### config.mk
export PLATFORM = asap7
export DESIGN_NAME = assoc_search_engine
export DESIGN_NICKNAME = d
export VERILOG_FILES = /design/src/rtl/assoc_search_engine.sv
export SDC_FILE = /design/constraint.sdc
export NUM_CORES = 2
export LEC_CHECK = 0
export ABC_AREA = 0
export BUFFER_PORTS_ARGS = -buffer_cell BUFx2_ASAP7_75t_R
export CORE_ASPECT_RATIO = 1.2
export CORE_UTILIZATION = 30
export CORNER = WC
export CTS_CLUSTER_SIZE = 14
export DETAILED_ROUTE_END_ITERATION = 6
export SYNTH_ARGS = -nofsm -noshare
export SYNTH_HDL_FRONTEND = slang
export SYNTH_SLANG_ARGS = --single-unit
### constraint.sdc
# times in ps, capacitances in fF
create_clock -name Clock -period 1660 [get_ports Clock]
set_input_delay 332 -clock Clock [delete_from_list [all_inputs] [get_ports Clock]]
set_output_delay 332 -clock Clock [all_outputs]
set_load 1 [all_outputs]
### src/rtl/assoc_search_engine.sv
// Associative search engine: on-chip memory with a write port and a sequential
// masked content search (wrap-around, find-next, single-pass not-found).
module assoc_search_engine #(
  parameter int DATA_WIDTH = 8,
  parameter int ADDR_WIDTH = 8
) (
  input  logic                  Clock,
  input  logic                  Reset,
  input  logic                  WR_Ext,
  input  logic [ADDR_WIDTH-1:0] Wr_Addr,
  input  logic [DATA_WIDTH-1:0] Data_in,
  input  logic                  RD_Ext,
  input  logic [DATA_WIDTH-1:0] Key,
  input  logic [DATA_WIDTH-1:0] Mask,
  input  logic [ADDR_WIDTH-1:0] Start_Addr,
  input  logic                  Continue,
  output logic                  Busy,
  output logic                  Done,
  output logic                  Found,
  output logic [ADDR_WIDTH-1:0] Match_Addr,
  output logic [ADDR_WIDTH:0]   Scan_Count
);

  localparam int DEPTH = 1 << ADDR_WIDTH;
  localparam logic [ADDR_WIDTH:0] DEPTH_CNT = (ADDR_WIDTH+1)'(DEPTH);
  localparam logic [ADDR_WIDTH:0] LAST_CNT  = (ADDR_WIDTH+1)'(DEPTH - 1);

  typedef enum logic [1:0] {IDLE, SCAN, HIT} state_t;

  state_t state, state_nxt;

  logic [DATA_WIDTH-1:0] mem [DEPTH];
  logic [DATA_WIDTH-1:0] key_q;
  logic [DATA_WIDTH-1:0] mask_q;
  logic [ADDR_WIDTH-1:0] ptr;

  logic [DATA_WIDTH-1:0] rdata_p1;
  logic [ADDR_WIDTH-1:0] addr_p1;
  logic                  vld_p1;

  logic wr_en, rd_go, cont_go, cont_empty, hit, last_cmp;

  function automatic logic masked_eq(input logic [DATA_WIDTH-1:0] d,
                                     input logic [DATA_WIDTH-1:0] k,
                                     input logic [DATA_WIDTH-1:0] m);
    return (((d ^ k) & m) == '0);
  endfunction

  // A simultaneous write always beats a search start; nothing is accepted mid-scan.
  assign wr_en      = WR_Ext && (state != SCAN);
  assign rd_go      = RD_Ext && !WR_Ext && (state != SCAN);
  assign cont_go    = Continue && !RD_Ext && (state == HIT);
  assign cont_empty = cont_go && (Scan_Count == DEPTH_CNT);
  assign hit        = vld_p1 && masked_eq(rdata_p1, key_q, mask_q);
  assign last_cmp   = vld_p1 && (Scan_Count == LAST_CNT);

  assign Busy = (state == SCAN);

  always_ff @(posedge Clock) begin
    if (Reset) state <= IDLE;
    else       state <= state_nxt;
  end

  always_comb begin
    state_nxt = state;
    unique case (state)
      IDLE: if (rd_go) state_nxt = SCAN;
      SCAN: begin
        if (hit)           state_nxt = HIT;
        else if (last_cmp) state_nxt = IDLE;
      end
      HIT: begin
        if (rd_go)           state_nxt = SCAN;
        else if (cont_empty) state_nxt = IDLE;
        else if (cont_go)    state_nxt = SCAN;
      end
      default: state_nxt = IDLE;
    endcase
  end

  // p0 -> p1: address issue and synchronous memory read
  always_ff @(posedge Clock) begin
    if (wr_en) mem[Wr_Addr] <= Data_in;
    rdata_p1 <= mem[ptr];
    addr_p1  <= ptr;
    if (rd_go) begin
      key_q  <= Key;
      mask_q <= Mask;
    end
    if (rd_go)               ptr <= Start_Addr;
    else if (cont_go)        ptr <= Match_Addr + 1'b1;
    else if (state == SCAN)  ptr <= ptr + 1'b1;
  end

  // p1 -> p2: registered compare result and search status
  always_ff @(posedge Clock) begin
    if (Reset) begin
      vld_p1     <= 1'b0;
      Done       <= 1'b0;
      Found      <= 1'b0;
      Match_Addr <= '0;
      Scan_Count <= '0;
    end else begin
      vld_p1 <= (state == SCAN) && (state_nxt == SCAN);
      Done   <= 1'b0;
      if (rd_go) begin
        Scan_Count <= '0;
        Found      <= 1'b0;
      end else if (cont_empty) begin
        Done  <= 1'b1;
        Found <= 1'b0;
      end else if (cont_go) begin
        Found <= 1'b0;
      end else if (vld_p1) begin
        Scan_Count <= Scan_Count + 1'b1;
        if (hit) begin
          Done       <= 1'b1;
          Found      <= 1'b1;
          Match_Addr <= addr_p1;
        end else if (last_cmp) begin
          Done  <= 1'b1;
          Found <= 1'b0;
        end
      end
    end
  end

endmodule

==> flow_metrics.py <==
metrics = {
    "synth": {
        "synth_compound_area_share_pct": 25.6,
        "ys_seq_area_share_pct": 42.7,
        "syn_inst": 11400,
        "syn_area_sq_mm": 0.00144,
        "synth_top_area_cell": "DFFHQNx1",
        "synthXorXnorAreaFrac_pct": 0.167,
        "synthSimpleGateAreaFrac_pct": 23.3,
        "synth_top_area_share_pct": 42.7,
        "synth_fa_ha_area_share_pct": 0,
        "yosys_warnings": 1,
        "ys_top_cells_by_area": "DFFHQNx1 (43%), NAND2x1 (13%), OA21x2 (9.0%)",
        "synth_comb_area_leader": "compound AO/OA/AOI/OAI gates",
        "ys_types": 37,
        "synth_area_per_cell_sq_um": 0.127,
        "synth_nets": 11400,
        "ys_seq_elements": 2110,
    },
    "floorplan": {
        "die_area_sq_mm": 0.00509,
        "row_count": 280,
        "start_util_pct": 30.2,
        "ioPinCount": 65,
        "dieWidth_um": 65.3,
        "coreArea_sq_mm": 0.00478,
        "die_y_um": 77.9,
    },
    "placed_design": {
        "dp_hpwl_um": 23500,
        "port_buffers": 64,
        "gp_congestion": 0.570,
    },
    "outcome": {
        "status": "complete, no violations",
    },
    "pwr": {
        "power_leakage_nw": 19300,
        "power.internal_mw": 2.61,
        "seq_power_share_pct": 36.2,
        "switching_share_pct": 29.4,
        "power.switching_mw": 1.09,
        "comb_power_share_pct": 29.6,
        "peakVddDrop_v": 0.00131,
        "p_per_area_mw_per_mm2": 2500,
        "p_clk_share_pct": 34.3,
    },
    "critical_path": {
        "reg2reg_to": "rdata_p1[3]",
        "slowest_delay_ps": 136,
        "path_common_cell": "OA211x2",
        "worst_setup_path_start_kind": "register",
        "cp-end-kind": "register",
        "cp_slowest_cell": "DFFHQNx3",
        "cpLargestDelayFamily": "buffers and inverters",
        "path_cells": "BUFx5 -> BUFx6f -> BUFx3 -> NAND2x1 -> OA211x2 -> OA21x2 -> OR4x1 -> AND3x1 -> OR3x1 -> AO21x1 -> OA211x2",
        "crit_buf_inv": 3,
        "required_ps": 1822,
        "critPathKind": "register to register",
        "reg2reg_slack_ps": 692,
        "rr_worst_depth": 11,
        "r2r_start": "ptr[0]",
        "arrival_ps": 1130,
        "path_max_fanout": 61,
    },
    "grt": {
        "grt_overflow": 0,
        "grt_first_pass_wirelength_um": 54900,
        "grt_pass1_vias": 84400,
        "grt_max_degree": 85,
        "grt_util_all_layers_pct": 8.73,
    },
    "routing": {
        "routed_wl_um": 38700,
        "avgViaCountPerCell": 8.63,
        "drt_iter0_drc": 2302,
        "vias": 100000,
        "dr.pass1.iters": 4,
        "postRouteAntennaNets": 0,
        "wl_per_cell_um": 3.33,
        "drc": 0,
    },
    "cells_and_area": {
        "layout.nets": 10800,
        "synthToLayoutAreaGrowth_pct": 3.11,
        "final_util_pct": 31.1,
        "antenna_cells": 0,
        "drive_gt1_share_pct": 27.2,
    },
    "min_path": {
        "whs_endpoint": "mem[14][3]",
        "min_from": "mem[14][3]",
        "hold_path_class": "register to register",
        "min_path_cells": 1,
    },
    "clocking": {
        "clkTransAtPathRegs_ps": 18,
        "ctsHtreeMaxLevel": 4,
        "cts_sinks": 2110,
        "ctsResizeCount": 0,
        "tritoncts": "done",
        "cts_inserted_buffers": 176,
        "post-cts-setup-buffers": 0,
        "cts.path.max_buffers": 4,
        "ctsHoldBuffers": 0,
        "cts-root-buf": "BUFx16f",
        "clock_latency_ps": 172,
    },
    "timing": {
        "fin_skew_ps": 18.7,
        "fin_setup_tns_ps": 0,
        "finalSetupViolations": 0,
        "hold_viol": 0,
        "worst_pin_slew_ps": 293,
        "fin_crit_sh_pct": 58.3,
        "slew_headroom_pct": 8.52,
        "maxSlewViolCount": 0,
        "layout_min_cycle_time_ps": 968,
        "max_freq_ghz": 1.03,
        "grt_setup_unrepaired": "false",
    },
    "flow_run": {
        "drv_cap": 0,
    },
}
## registers in the layout (all words and copies together), names as in the netlist
register	flops
state	2
mem	2048
rdata_p1	8
addr_p1	8
mask_q	8
Found	1
Done	1
ptr	8
Scan_Count	9
key_q	8
Match_Addr	8
vld_p1	1
## per-layer routing
| metal | track usage, % | up-vias | routed length, um |
|---|---|---|---|
| M1 | - | 37100 | - |
| M2 | 20.1 | 57600 | 14800 |
| M3 | 18.8 | 5089 | 19700 |
| M4 | 1.58 | 427 | 3240 |
| M5 | 1.62 | 2 | 1010 |
| M6 | 0 | 0 | 1 |
| M7 | 0 | - | 0 |
## synthesized netlist by cell type (all sizes together)
| master | instances |
|---|---|
| XNOR2 | 11 |
| AND3 | 907 |
| OA222 | 4 |
| OR3 | 52 |
| AND5 | 3 |
| AO211 | 1 |
| BUF | 1058 |
| OA22 | 4 |
| OA211 | 869 |
| INV | 866 |
| OR4 | 168 |
| OAI22 | 2 |
| OR2 | 107 |
| XOR2 | 4 |
| OAI21 | 3 |
| OA33 | 50 |
| AOI221 | 2 |
| AO21 | 1098 |
| DFFHQN | 2110 |
| AND4 | 22 |
| AND2 | 144 |
| AOI21 | 86 |
| OA21 | 1278 |
| AO221 | 7 |
| AO32 | 29 |
| NAND2 | 2218 |
| AOI211 | 95 |
| NOR2 | 179 |
| OR5 | 7 |
| AO22 | 1 |
## cells by family (layout without fill, tap and decap cells)
group / count (synthesis) / in the layout
flip-flops: 2110 / 2110
XOR/XNOR: 15 / 15
buffers and inverters: 1924 / 1304
AND/OR/NAND/NOR: 3807 / 3807
AO/OA/AOI/OAI: 3529 / 3529
## area by class of cell
cell class	count	area [sq um]
inverter	866	38.2
fill	20800	3290
multi-input combinational	7351	707
sequential	2110	615
timing repair buffer	245	23.5
clock inverter	5	1.14
tap	842	24.6
clock buffer	188	76.7
## power groups by stage
stage	clock [mW]	sequential, mW	combinational [mW]
6_report	1.27	1.35	1.10
3_3_place_gp	0	1.38	1.09
2_1_floorplan	0	1.36	0.885
4_1_cts	1.28	1.35	1.09
5_1_grt	1.32	1.35	1.13
3_5_place_dp	0	1.38	1.09
## cell usage in the layout (no fill, tap or decap), drive strengths merged
cell	synthesis	final
AOI211	95	95
OA21	1278	1278
XOR2	4	4
AND4	22	22
OR4	168	168
OAI21	3	3
AOI221	2	2
XNOR2	11	11
INV	866	870
AND2	144	144
OAI22	2	2
AO32	29	29
OR2	107	107
NAND2	2218	2218
AO21	1098	1098
BUF	1058	433
AO221	7	7
OA222	4	4
OR3	52	52
AO211	1	1
CKINVDC	0	1
OA33	50	50
OA22	4	4
AND3	907	907
DFFHQN	2110	2110
AO22	1	1
AOI21	86	86
NOR2	179	179
OA211	869	869
AND5	3	3
OR5	7	7
## how the worst max path moves through the flow
stage,from,to,slack [ps],cells past startpoint
final,ptr[0],rdata_p1[3],692,11
after global routing,ptr[0],rdata_p1[3],677,11
after CTS,ptr[0],rdata_p1[4],723,11
after detailed placement,WR_Ext,mem[71][2],697,8
after global placement,WR_Ext,mem[128][6],703,7
after floorplan,Wr_Addr[7],mem[126][1],905,10
## worst reg2reg max path, stage by stage (launching register included)
cell      delay (ps)
DFFHQNx3         136
BUFx5            123
BUFx6f           100
BUFx3            179
NAND2x1           50
OA211x2           63
OA21x2            41
OR4x1             54
AND3x1            36
OR3x1             55
AO21x1            52
OA211x2           67
## per-stage QoR
stage | hold slack, ps | total power, mW | instances | cell area [sq um] | setup WS, ps
after CTS | 77.6 | 3.72 | 11600 | 1490 | 723
final | 77.4 | 3.72 | 11600 | 1490 | 692
after detailed placement | 77.1 | 2.47 | 11400 | 1410 | 697
after global routing | 78.7 | 3.80 | 11600 | 1490 | 677
after global placement | 76.3 | 2.47 | 11400 | 1410 | 703
after floorplan | 74.3 | 2.25 | 11400 | 1440 | 905
No activity file was read; power rests on OpenSTA's default activity.
